[config.mk]
export PLATFORM = ihp-sg13g2
export DESIGN_NAME = pipe_fetch_ctrl_flat
export DESIGN_NICKNAME = d
export VERILOG_FILES = /design/src/rtl/pipe_pkg.sv /design/src/rtl/pipe_fetch_ctrl_if.sv /design/src/rtl/fetch_redir_cnt.sv /design/src/rtl/pipe_fetch_ctrl.sv /design/src/flat_wrapper.sv
export SDC_FILE = /design/constraint.sdc
export NUM_CORES = 1
export LEC_CHECK = 0
export ABC_AREA = 1
export ABC_CLOCK_PERIOD_IN_PS = 3600
export BUFFER_PORTS_ARGS = -buffer_cell sg13g2_buf_2
export CAP_MARGIN = 0
export CORE_ASPECT_RATIO = 1.75
export CORE_MARGIN = 20
export CORE_UTILIZATION = 40
export DETAILED_ROUTE_END_ITERATION = 16
export PLACE_DENSITY = 0.71
export SYNTH_ARGS = -nofsm -noshare
export SYNTH_HDL_FRONTEND = slang
export SYNTH_SLANG_ARGS = --single-unit
[constraint.sdc]
create_clock -name clk -period 3.6 [get_ports clk]
set_input_delay 0.36 -clock clk [delete_from_list [all_inputs] [get_ports clk]]
set_output_delay 0.36 -clock clk [all_outputs]
set_load 0.05 [all_outputs]
[src/rtl/pipe_pkg.sv]
// Shared fetch-pipeline definitions: controller states, NOP encoding,
// PC increment and target word-alignment helper.
package pipe_pkg;

    typedef enum logic [1:0] {
        ST_BOOT  = 2'd0,
        ST_RUN   = 2'd1,
        ST_HOLD  = 2'd2,
        ST_REDIR = 2'd3
    } fetch_state_e;

    localparam logic [31:0] NOP_INSTR = 32'h0000_0000;
    localparam logic [31:0] PC_INC    = 32'd4;

    function automatic logic [31:0] word_align(input logic [31:0] addr);
        return {addr[31:2], 2'b00};
    endfunction

endpackage

[src/rtl/pipe_fetch_ctrl_if.sv]
// Fetch-control bundle: hazard/redirect requests in, PC and IF/ID controls out.
interface pipe_fetch_ctrl_if;
    import pipe_pkg::*;

    logic        stall;
    logic        br_taken;
    logic [31:0] br_target;
    logic        jmp;
    logic [31:0] jmp_target;
    logic [31:0] pc;
    logic        if_id_we;
    logic        if_id_flush;
    logic        fetch_valid;
    logic        misalign;

    modport master (
        output stall, br_taken, br_target, jmp, jmp_target,
        input  pc, if_id_we, if_id_flush, fetch_valid, misalign
    );

    modport slave (
        input  stall, br_taken, br_target, jmp, jmp_target,
        output pc, if_id_we, if_id_flush, fetch_valid, misalign
    );

endinterface

[src/rtl/fetch_redir_cnt.sv]
// Post-redirect bubble down-counter with load, hold (dec low) and zero flag.
module fetch_redir_cnt
    import pipe_pkg::*;
#(
    parameter int W = 2
) (
    input  logic         clk,
    input  logic         clr,
    input  logic         load,
    input  logic [W-1:0] load_val,
    input  logic         dec,
    output logic         zero
);

    logic [W-1:0] cnt_r;

    // Bubble count register; saturates at zero
    always_ff @(posedge clk) begin
        if (clr) begin
            cnt_r <= {W{1'b0}};
        end else if (load) begin
            cnt_r <= load_val;
        end else if (dec && (cnt_r != {W{1'b0}})) begin
            cnt_r <= cnt_r - {{(W-1){1'b0}}, 1'b1};
        end else begin
            cnt_r <= cnt_r;
        end
    end

    assign zero = (cnt_r == {W{1'b0}});

endmodule

[src/rtl/pipe_fetch_ctrl.sv]
// Fetch-stage PC sequencing and IF/ID control with post-redirect bubbles.
// Define FETCH_STAT_EN to add the stat_fetch / stat_bubble counters.
module pipe_fetch_ctrl
    import pipe_pkg::*;
#(
    parameter logic [31:0] RESET_PC      = 32'h0000_0000,
    parameter int          REDIR_BUBBLES = 1
) (
    input  logic             clk,
    input  logic             clr,
    pipe_fetch_ctrl_if.slave fif
`ifdef FETCH_STAT_EN
    ,
    output logic [31:0]      stat_fetch,
    output logic [31:0]      stat_bubble
`endif
);

    localparam logic [1:0] BUB_LOAD = 2'(REDIR_BUBBLES - 1);

    fetch_state_e state_r;
    fetch_state_e state_nxt_s;
    logic [31:0]  pc_r;
    logic [31:0]  pc_nxt_s;
    logic         redir_s;
    logic [31:0]  tgt_s;
    logic         cnt_load_s;
    logic         cnt_dec_s;
    logic         cnt_zero_s;
    logic         we_s;
    logic         flush_s;
    logic         fv_s;
    logic         mis_s;

    // Redirect request decode; a taken branch outranks a simultaneous jump
    always_comb begin
        redir_s = fif.br_taken | fif.jmp;
        if (fif.br_taken) begin
            tgt_s = fif.br_target;
        end else begin
            tgt_s = fif.jmp_target;
        end
    end

    // Next-state, next-PC and per-cycle control outputs
    always_comb begin
        state_nxt_s = state_r;
        pc_nxt_s    = pc_r;
        cnt_load_s  = 1'b0;
        cnt_dec_s   = 1'b0;
        we_s        = 1'b0;
        flush_s     = 1'b0;
        fv_s        = 1'b0;
        mis_s       = 1'b0;
        if (clr) begin
            state_nxt_s = ST_BOOT;
            pc_nxt_s    = RESET_PC;
            flush_s     = 1'b1;
        end else if (state_r == ST_BOOT) begin
            // Redirects are ignored while the first fetch is being set up
            we_s    = 1'b1;
            flush_s = 1'b1;
            if (fif.stall) begin
                state_nxt_s = ST_HOLD;
            end else begin
                state_nxt_s = ST_RUN;
            end
        end else if (redir_s) begin
            state_nxt_s = ST_REDIR;
            pc_nxt_s    = word_align(tgt_s);
            cnt_load_s  = 1'b1;
            we_s        = 1'b1;
            flush_s     = 1'b1;
            mis_s       = (tgt_s[1:0] != 2'b00);
        end else begin
            case (state_r)
                ST_RUN: begin
                    we_s = 1'b1;
                    fv_s = 1'b1;
                    if (fif.stall) begin
                        state_nxt_s = ST_HOLD;
                    end else begin
                        pc_nxt_s = pc_r + PC_INC;
                    end
                end
                ST_HOLD: begin
                    if (fif.stall) begin
                        state_nxt_s = ST_HOLD;
                    end else begin
                        state_nxt_s = ST_RUN;
                        pc_nxt_s    = pc_r + PC_INC;
                    end
                end
                ST_REDIR: begin
                    we_s    = 1'b1;
                    flush_s = 1'b1;
                    if (fif.stall) begin
                        state_nxt_s = ST_REDIR;
                    end else if (cnt_zero_s) begin
                        state_nxt_s = ST_RUN;
                        pc_nxt_s    = pc_r + PC_INC;
                    end else begin
                        cnt_dec_s = 1'b1;
                        pc_nxt_s  = pc_r + PC_INC;
                    end
                end
                default: begin
                    state_nxt_s = ST_BOOT;
                    pc_nxt_s    = RESET_PC;
                    flush_s     = 1'b1;
                end
            endcase
        end
    end

    // State and PC registers
    always_ff @(posedge clk) begin
        if (clr) begin
            state_r <= ST_BOOT;
            pc_r    <= RESET_PC;
        end else begin
            state_r <= state_nxt_s;
            pc_r    <= pc_nxt_s;
        end
    end

    fetch_redir_cnt #(
        .W (2)
    ) u_redir_cnt (
        .clk      (clk),
        .clr      (clr),
        .load     (cnt_load_s),
        .load_val (BUB_LOAD),
        .dec      (cnt_dec_s),
        .zero     (cnt_zero_s)
    );

    assign fif.pc          = pc_r;
    assign fif.if_id_we    = we_s;
    assign fif.if_id_flush = flush_s;
    assign fif.fetch_valid = fv_s;
    assign fif.misalign    = mis_s;

`ifdef FETCH_STAT_EN
    // Fetch and bubble statistics, cleared by clr and wrapping at 2^32
    always_ff @(posedge clk) begin
        if (clr) begin
            stat_fetch  <= 32'd0;
            stat_bubble <= 32'd0;
        end else begin
            if (fv_s) begin
                stat_fetch <= stat_fetch + 32'd1;
            end else begin
                stat_fetch <= stat_fetch;
            end
            if (flush_s || (state_r == ST_HOLD)) begin
                stat_bubble <= stat_bubble + 32'd1;
            end else begin
                stat_bubble <= stat_bubble;
            end
        end
    end
`endif

endmodule
[src/flat_wrapper.sv]
// flat-port wrapper written by rule: the top's interface ports become plain ports
module pipe_fetch_ctrl_flat import pipe_pkg::*;
#(
    parameter logic [31:0] RESET_PC      = 32'h0000_0000,
    parameter int          REDIR_BUBBLES = 1
)
  (clk, clr, fif_stall, fif_br_taken, fif_br_target, fif_jmp, fif_jmp_target, fif_pc, fif_if_id_we, fif_if_id_flush, fif_fetch_valid, fif_misalign);
  pipe_fetch_ctrl_if fif_i ();
  input  logic clk;
  input  logic clr;
  input wire logic [$bits(fif_i.stall)-1:0] fif_stall;
  input wire logic [$bits(fif_i.br_taken)-1:0] fif_br_taken;
  input wire logic [$bits(fif_i.br_target)-1:0] fif_br_target;
  input wire logic [$bits(fif_i.jmp)-1:0] fif_jmp;
  input wire logic [$bits(fif_i.jmp_target)-1:0] fif_jmp_target;
  output wire logic [$bits(fif_i.pc)-1:0] fif_pc;
  output wire logic [$bits(fif_i.if_id_we)-1:0] fif_if_id_we;
  output wire logic [$bits(fif_i.if_id_flush)-1:0] fif_if_id_flush;
  output wire logic [$bits(fif_i.fetch_valid)-1:0] fif_fetch_valid;
  output wire logic [$bits(fif_i.misalign)-1:0] fif_misalign;
  assign fif_i.stall = fif_stall;
  assign fif_i.br_taken = fif_br_taken;
  assign fif_i.br_target = fif_br_target;
  assign fif_i.jmp = fif_jmp;
  assign fif_i.jmp_target = fif_jmp_target;
  assign fif_pc = fif_i.pc;
  assign fif_if_id_we = fif_i.if_id_we;
  assign fif_if_id_flush = fif_i.if_id_flush;
  assign fif_fetch_valid = fif_i.fetch_valid;
  assign fif_misalign = fif_i.misalign;
  pipe_fetch_ctrl #(.RESET_PC(RESET_PC), .REDIR_BUBBLES(REDIR_BUBBLES)) u_core (.clk(clk), .clr(clr), .fif(fif_i));
endmodule
# Yosys cells after proc, flatten, opt, wreduce, memory -nomap -nowiden
# Index checks and enable logic that the tools add are counted.
# totals
regBits	36
input_bits	69
output_inout_bits	36
word_cells	59
# op_classes
addsub	2
n_eq_ne	6
muxes	35
bitwise	2
n_reduce_logical	11
# ops
operator	count
32-bit two-way mux	4
32-bit by 3-bit adder with 32-bit output (second input constant)	1
1-bit two-way mux	24
2-bit two-way mux	6
2-bit one-hot mux with 3 select lines	1
2-bit OR reduction	3
5-bit by 2-bit inequality test with 1-bit output (second input constant)	1
2-bit == test (second input constant)	2
2-bit logical NOT	2
4-bit by 2-bit inequality test with 1-bit output (second input constant)	1
2-bit AND reduction	2
2-bit nonzero test	2
3-bit by 2-bit inequality test with 1-bit output (second input constant)	1
3-bit OR reduction	1
2-bit by 1-bit == test with 1-bit output (second input constant)	1
2-bit by 1-bit subtractor with 2-bit output (second input constant)	1
1-bit logical AND	1
1-bit NOT	1
1-bit OR	1

# Logic depth before layout (Yosys ltp)
# Gate-level depths: netlist of the first run.
# logic_depth
ltp_word	8
ltp_mapped	16
ltp_nobuf	16

# By module
# From an unflattened synthesis of the first run, not the netlist that was laid out.
# hier_totals
hier_cells	301
area_unflattened_um2	4113.2
# by_module_without_submodules
mod	instances	cells_each	area_per_inst_um2	seq_area_each_um2
pipe_fetch_ctrl	1	285	3906.3	1567.6
fetch_redir_cnt	1	16	206.8	98.0

# Worst setup path after synthesis of the first run
# No wires, ideal clock.
# synth_path
path_kind	reg2reg
from	reg u_core.pc_r[2] (netlist: u_core.fif.pc[2])
to	reg u_core.pc_r[31] (netlist: u_core.fif.pc[31])
setup_ns	0.124
arrival_time_ns	2.346
required_ns	3.476
slack_ns	1.130
path_stages_with_launch	17
n_path_buf	0
synth_period_minus_slack_ns	2.470
path_cell_list	dfrbpq_1 nand2_2 nor3_2 nand4_1 nor3_2 nand4_1 nor3_2 nand4_1 nor3_2 nand4_1 nor3_2 nand3_1 nor3_2 nand2_2 nand2_1 nand3_1 a21oi_1
# synth_between
elab_chain_len	4
# synth_lines
element	line	text
start: declaration	pipe_fetch_ctrl.sv:23	logic [31:0] pc_r;
start signal: assignment	pipe_fetch_ctrl.sv:123	pc_r <= pc_nxt_s;
32-bit by 3-bit adder with 32-bit output	n/a	
32-bit two-way mux	pipe_fetch_ctrl.sv:80, pipe_fetch_ctrl.sv:87	
32-bit two-way mux	n/a	
32-bit two-way mux	pipe_fetch_ctrl.sv:68	end else if (redir_s) begin
# No other way between the ends. The select of a mux whose other input is x is not followed.
# A chain may end at the register's enable or synchronous reset.

# Worst setup path in the final report of the first run
# layout_path
from	reg u_core.pc_r[2] (netlist: u_core.fif.pc[2])
to	reg u_core.pc_r[30] (netlist: u_core.fif.pc[30])
# The elaborated chain is that of the path after synthesis.

==> results.yml, run 1 <==
clock_network:
  htreeDepth: 3
  cts_root_buf: "buf_4"
  clock-sinks: 34
  cts_buffers: 9
  cts_resized: 0
  clkTransAtPathRegs_ns: 0.04
  cts_tree: "built"
  cts_setup_buffers: 0
  clock_path_buffers: 2
  hold_buffers: 0
  clk_latency_ns: 0.23
synthesis:
  ys_seq_area_share_pct: 40.9
  yosys-top-cells-area: "dfrbpq_1 (41%), a221oi_1 (19%), inv_1 (6.8%)"
  syn_area_mm2: 0.00407
  synth.distinct_cells: 22
  synth-warning-count: 1
  syn_inst: 294
  synth_seq_cells: 34
  ys.flop_type: "dfrbpq_1"
  yosysTopAreaCellShare_pct: 40.9
  synth.avg_cell_area_um2: 13.8
  yosysTopAreaCell: "dfrbpq_1"
  ys_top_cells_by_count: "a221oi_1 (54), inv_1 (51), nand2_1 (35)"
  yosysMostFrequentCell: "a221oi_1"
route:
  viasPerCell: 5.67
  wl_metal4_um: 199
  metal2_length_mm: 6.48
  routedWlPerCell_um: 24.0
  drt_pre_antenna_iters: 4
  drc: 0
  wl_mm: 10.8
  drt_iter0_markers: 167
  highest_layer: "Metal4"
  vias: 2541
  ant_nets: 0
  wl_metal3_mm: 4.09
timing:
  final.setup.worst_slack_ns: 0.856
  slew_viol_final: 0
  worst_pin_slew_ns: 0.291
  fmax_mhz: 364
  hold_violations: 0
  min_period_ns: 2.74
  finClkSkew_ns: 0.00343
  fin_crit_sh_pct: 76.2
  drv_fanout: 0
  slew_headroom_pct: 88.4
  finalSetupViolCount: 0
  rsz0062_at_grt: "no"
  fin_tns_setup_ns: 0
floorplanning:
  core_mm2: 0.00975
  die_y_um: 173
  taps: 0
  die_area_mm2: 0.0202
  start_util_pct: 41.8
  rows: 34
  io_pins: 105
  die_x_um: 116
pwr:
  leakagePower_uw: 0.289
  p_total_uw: 1010
  vdd_drop_max_v: 0.00146
  power_density_mw_per_mm2: 185
placement:
  place_congestion: 0.570
  dpl.hpwl_mm: 9.14
  placed_area_mm2: 0.00526
  place_worst_setup_slack_ns: 0.889
  portBuffers: 102
critical_path:
  path_max_fanout: 5
  rr_worst_depth: 16
  crit_type: "reg -> reg"
  cp.arrival_ns: 2.85
  required_ns: 3.71
  endpoint_kind: "flip-flop"
  cp-start-kind: "flip-flop"
grt:
  grt_use_total_pct: 7.50
  grt_overflow: 0
  grt_pass1_vias: 2545
  grt_pass1_wl_mm: 16.6
  grt_max_degree: 9
  antenna_found_initial: 0
status:
  status: "finished, final reports clean"
layout:
  multi_input_area_mm2: 0.00195
  diodes: 0
  layout-drive-gt1-share_pct: 26.8
  postLayoutCoreUtil_pct: 55.6
  design_area_mm2: 0.00542
  seq_area_mm2: 0.00167
  area_growth_pct: 33.2
  final_nets: 513
  fill_cells: 588
run:
  maxCapViolCount: 0
worst_hold_path:
  hold_path.class: "reg -> reg"
  hold_depth: 2
## through the flow
stage               hold slack, ns  std cells
global route                 0.300        448
global placement             0.264        433
floorplan                    0.255        328
CTS                          0.282        448
detailed placement           0.268        433
finish                       0.278        448
## path summary, 6_finish.rpt
path,start,endpoint,slack (ns)
setup reg to reg,u_core.fif.pc[2]$_SDFFE_PP0P_,u_core.fif.pc[30]$_SDFFE_PP0P_,0.86
setup / recovery,u_core.fif.pc[2]$_SDFFE_PP0P_,u_core.fif.pc[30]$_SDFFE_PP0P_,0.86
hold reg to reg,u_core.u_redir_cnt.cnt_r[1]$_SDFFE_PP0P_,u_core.u_redir_cnt.cnt_r[1]$_SDFFE_PP0P_,0.28
hold / removal,u_core.u_redir_cnt.cnt_r[1]$_SDFFE_PP0P_,u_core.u_redir_cnt.cnt_r[1]$_SDFFE_PP0P_,0.28
## cell type report
type,instances,share of cell area [%]
sequential,34,30.7
timing repair buffer,126,20.3
multi-input combinational,186,36.0
inverter,51,5.12
clock inverter,6,0.602
clock buffer,9,2.41
tie,36,4.82
## critical path: stages (launching register included)
cell and delay [ns]:
dfrbpq_1 0.23, nand2_2 0.11, nor3_2 0.11, nand4_1 0.23, nor3_2 0.13, nand4_1 0.28
nor3_2 0.13, nand4_1 0.22, nor3_2 0.17, nand4_1 0.25, nor3_2 0.16, nand3_1 0.18
nor3_2 0.15, inv_1 0.08, nand2b_2 0.03, nand3_1 0.07, a21oi_1 0.07
## logic make-up (layout without fill, tap and decap cells)
family	after synthesis	count (layout)	share of synthesized area [%]
AOI/OAI and AO/OA	80	80	25.1
other	2	36	0.357
DFF	34	34	40.9
buffers and inverters	72	192	10.7
and+or+nand+nor	105	105	22.5
xor gates and xnor gates	1	1	0.357
## where the power goes
group          internal, uW  total, uW  switching (uW)
Clock                  96.5        192            95.2
Sequential              558        579            20.3
Combinational          76.0        235             159
## per-layer routing
layer / up-vias / global-route usage, %
Metal1: 1362 / -
Metal2: 1131 / 22.0
Metal3: 48 / 9.58
Metal4: 0 / 0
Metal5: - / 0
## cell usage in the layout (no fill, tap or decap)
| cell type | netlist | layout |
|---|---|---|
| nand2b_1 | 2 | 2 |
| nor3_1 | 4 | 4 |
| buf_1 | 20 | 24 |
| a21oi_1 | 13 | 13 |
| inv_1 | 51 | 57 |
| a221oi_1 | 54 | 54 |
| tiehi | 1 | 34 |
| a22oi_1 | 1 | 1 |
| buf_4 | 1 | 9 |
| nand2_2 | 2 | 2 |
| dfrbpq_1 | 34 | 34 |
| tielo | 1 | 2 |
| nand4_1 | 5 | 5 |
| nor3_2 | 6 | 6 |
| nor4_1 | 1 | 1 |
| nand2_1 | 35 | 35 |
| nand2b_2 | 1 | 1 |
| buf_2 | 0 | 102 |
| and2_1 | 1 | 1 |
| nor2_1 | 19 | 19 |
| nand3_1 | 29 | 29 |
| xnor2_1 | 1 | 1 |
| o21ai_1 | 12 | 12 |
## sequential cells by signal, summed over array words and instances (netlist names)
register / count
u_core.state_r: 2
u_core.fif.pc: 30
u_core.u_redir_cnt.cnt_r: 2
(Power assumes the default switching activity.)
==> inputs of run 2 (changes only) <==
ABC_AREA = 0   (was 1)
ABC_CLOCK_PERIOD_IN_PS = 2750   (was 3600)
PLACE_DENSITY = 0.68   (was 0.71)
clock period = 2.75 ns   (was 3.6 ns; I/O delays follow)
==> results.yml, run 2 <==
status:
  status: "finished, final reports clean"
clock_network:
  cts_resized: 0
  cts_buffers: 9
  cts_root_buf: "buf_8"
  htreeDepth: 3
  cts_setup_buffers: 0
  hold_buffers: 0
  clock-sinks: 34
  clk_latency_ns: 0.17
  clkTransAtPathRegs_ns: 0.03
  clock_path_buffers: 2
  cts_tree: "built"
synthesis:
  yosysTopAreaCell: "dfrbpq_1"
  synth.distinct_cells: 34
  synth_seq_cells: 34
  ys_seq_area_share_pct: 35.0
  syn_area_mm2: 0.00475
  synthXorXnorAreaFrac_pct: 0.305
  synth.avg_cell_area_um2: 13.5
  synthMuxAreaShare_pct: 1.53
  syn_inst: 351
  yosysTopAreaCellShare_pct: 35.0
  yosys.area_share.simple_pct: 29.2
  synth_compound_area_share_pct: 26.3
  yosys-top-cells-area: "dfrbpq_1 (35%), a22oi_1 (7.1%), a21oi_1 (6.5%)"
  ys_top_cells_by_count: "a21oi_1 (34), dfrbpq_1 (34), a22oi_1 (31)"
  synth_comb_area_leader: "simple AND/OR/NAND/NOR gates"
  synth-warning-count: 1
  ys.flop_type: "dfrbpq_1"
grt:
  grt_pass1_vias: 3073
  grt_pass1_wl_mm: 21.0
  grt_overflow: 0
  grt_max_degree: 9
  antenna_found_initial: 0
  grt_use_total_pct: 8.37
layout:
  diodes: 0
  fill_cells: 735
  final_nets: 570
  area_growth_pct: 29.2
  largest_reg_flops: 30
  layout-drive-gt1-share_pct: 22.8
  final_cell_mix: "buf_2 (102), a21oi_1 (34), dfrbpq_1 (34), tiehi (34)"
  final_common_cell: "buf_2"
timing:
  fin_crit_sh_pct: 68.0
  fmax_mhz: 535
  finalSetupViolCount: 0
  rsz0062_at_grt: "no"
  hold_violations: 0
  worst_pin_slew_ns: 0.379
  final.setup.worst_slack_ns: 0.881
  drv_fanout: 0
  min_period_ns: 1.87
  slew_viol_final: 0
  slew_headroom_pct: 84.9
  finClkSkew_ns: 0.00242
  fin_tns_setup_ns: 0
placement:
  place_congestion: 0.565
  dpl.hpwl_mm: 11.1
  place_worst_setup_slack_ns: 0.937
  portBuffers: 102
critical_path:
  crit_type: "reg -> reg"
  cp_slowest_cell: "nand4_1"
  crit_start: "u_core.fif.pc[9]$_SDFFE_PP0P_"
  cp-start-kind: "flip-flop"
  cp.arrival_ns: 1.92
  timing.rr.start: "u_core.fif.pc[9]$_SDFFE_PP0P_"
  critPathMaxStageDelay_ns: 0.36
  path_max_fanout: 8
  required_ns: 2.81
  crit_chain: "nand4_1 > nor4_2 > buf_1 > buf_1 > nand3_1 > a21o_1 > a21o_1"
  endpoint_kind: "flip-flop"
pwr:
  swShare_pct: 24.8
  p_seq_share_pct: 52.9
  vdd_drop_max_v: 0.00341
  p_comb_share_pct: 19.3
  power_density_mw_per_mm2: 229
  leakagePower_uw: 0.351
  pwr-share-clk_pct: 27.8
  power.switching_uw: 350
  intPower_uw: 1060
route:
  ant_nets: 0
  drc: 0
  viasPerCell: 6.22
  drt_pre_antenna_iters: 4
  routedWlPerCell_um: 26.9
  drt_iter0_markers: 212
  vias: 3140
  wl_mm: 13.6
floorplanning:
  start_util_pct: 41.4
  core_mm2: 0.0115
  die_x_um: 122
  rows: 37
  die_area_mm2: 0.0225
  die_y_um: 184
  io_pins: 105
  taps: 0
worst_hold_path:
  hold_path.class: "reg -> reg"
  hold_start: "u_core.u_redir_cnt.cnt_r[1]$_SDFFE_PP0P_"
run:
  maxCapViolCount: 0
==> run 2: power by group through the flow <==
stage	combinational [uW]	sequential (uW)	clock, uW
2_1_floorplan	120	796	0
3_3_place_gp	267	750	0
3_5_place_dp	269	750	0
4_1_cts	271	745	401
5_1_grt	296	749	428
6_report	271	745	391
==> run 2: logic make-up after synthesis <==
kind of cell / after synthesis
AOI/OAI and AO/OA: 119
buffers and inverters: 45
other: 2
and+or+nand+nor: 146
muxes: 4
xor gates and xnor gates: 1
DFF: 34
==> run 2: final cells by class <==
cell class                      count  area, um2  share of cell area (%)
Clock inverter                      6       32.7                   0.532
Clock buffer                        9        212                    3.46
Timing Repair Buffer              133       1150                    18.7
Multi-Input combinational cell    270       2730                    44.4
Tie cell                           36        261                    4.25
Inverter                           17       92.5                    1.51
Sequential cell                    34       1670                    27.1
==> run 2: worst max-delay path: cells and delay by family, from the launching register on <==
kind | cells | cell delay, ns
AOI/OAI and AO/OA | 2 | 0.24
buffers and inverters | 2 | 0.44
DFF | 1 | 0.25
and+or+nand+nor | 3 | 0.82
==> run 2: per-layer routing <==
layer / track usage, % / routed length (um)
Metal5: 0 / 0
Metal4: 0.170 / 462
Metal2: 23.8 / 7690
Metal3: 11.4 / 5420
==> run 2: final timing paths <==
path,to,slack [ns],depth (start not counted)
min reg2reg,u_core.u_redir_cnt.cnt_r[1]$_SDFFE_PP0P_,0.28,1
max reg2reg,u_core.fif.pc[23]$_SDFFE_PP0P_,0.88,7
max,u_core.fif.pc[23]$_SDFFE_PP0P_,0.88,7
min,u_core.u_redir_cnt.cnt_r[1]$_SDFFE_PP0P_,0.28,1
==> run 2: stage by stage <==
step           area (um2)  instances  hold slack (ns)  utilization (%)  total power, uW
6_report             6140        505            0.277             53.5             1410
5_1_grt              6140        505            0.270             53.5             1470
4_1_cts              6140        505            0.268             53.5             1420
3_5_place_dp         5900        490            0.275             51.4             1020
3_3_place_gp         5900        490            0.268             51.4             1020
2_1_floorplan        5000        385            0.257                -              916
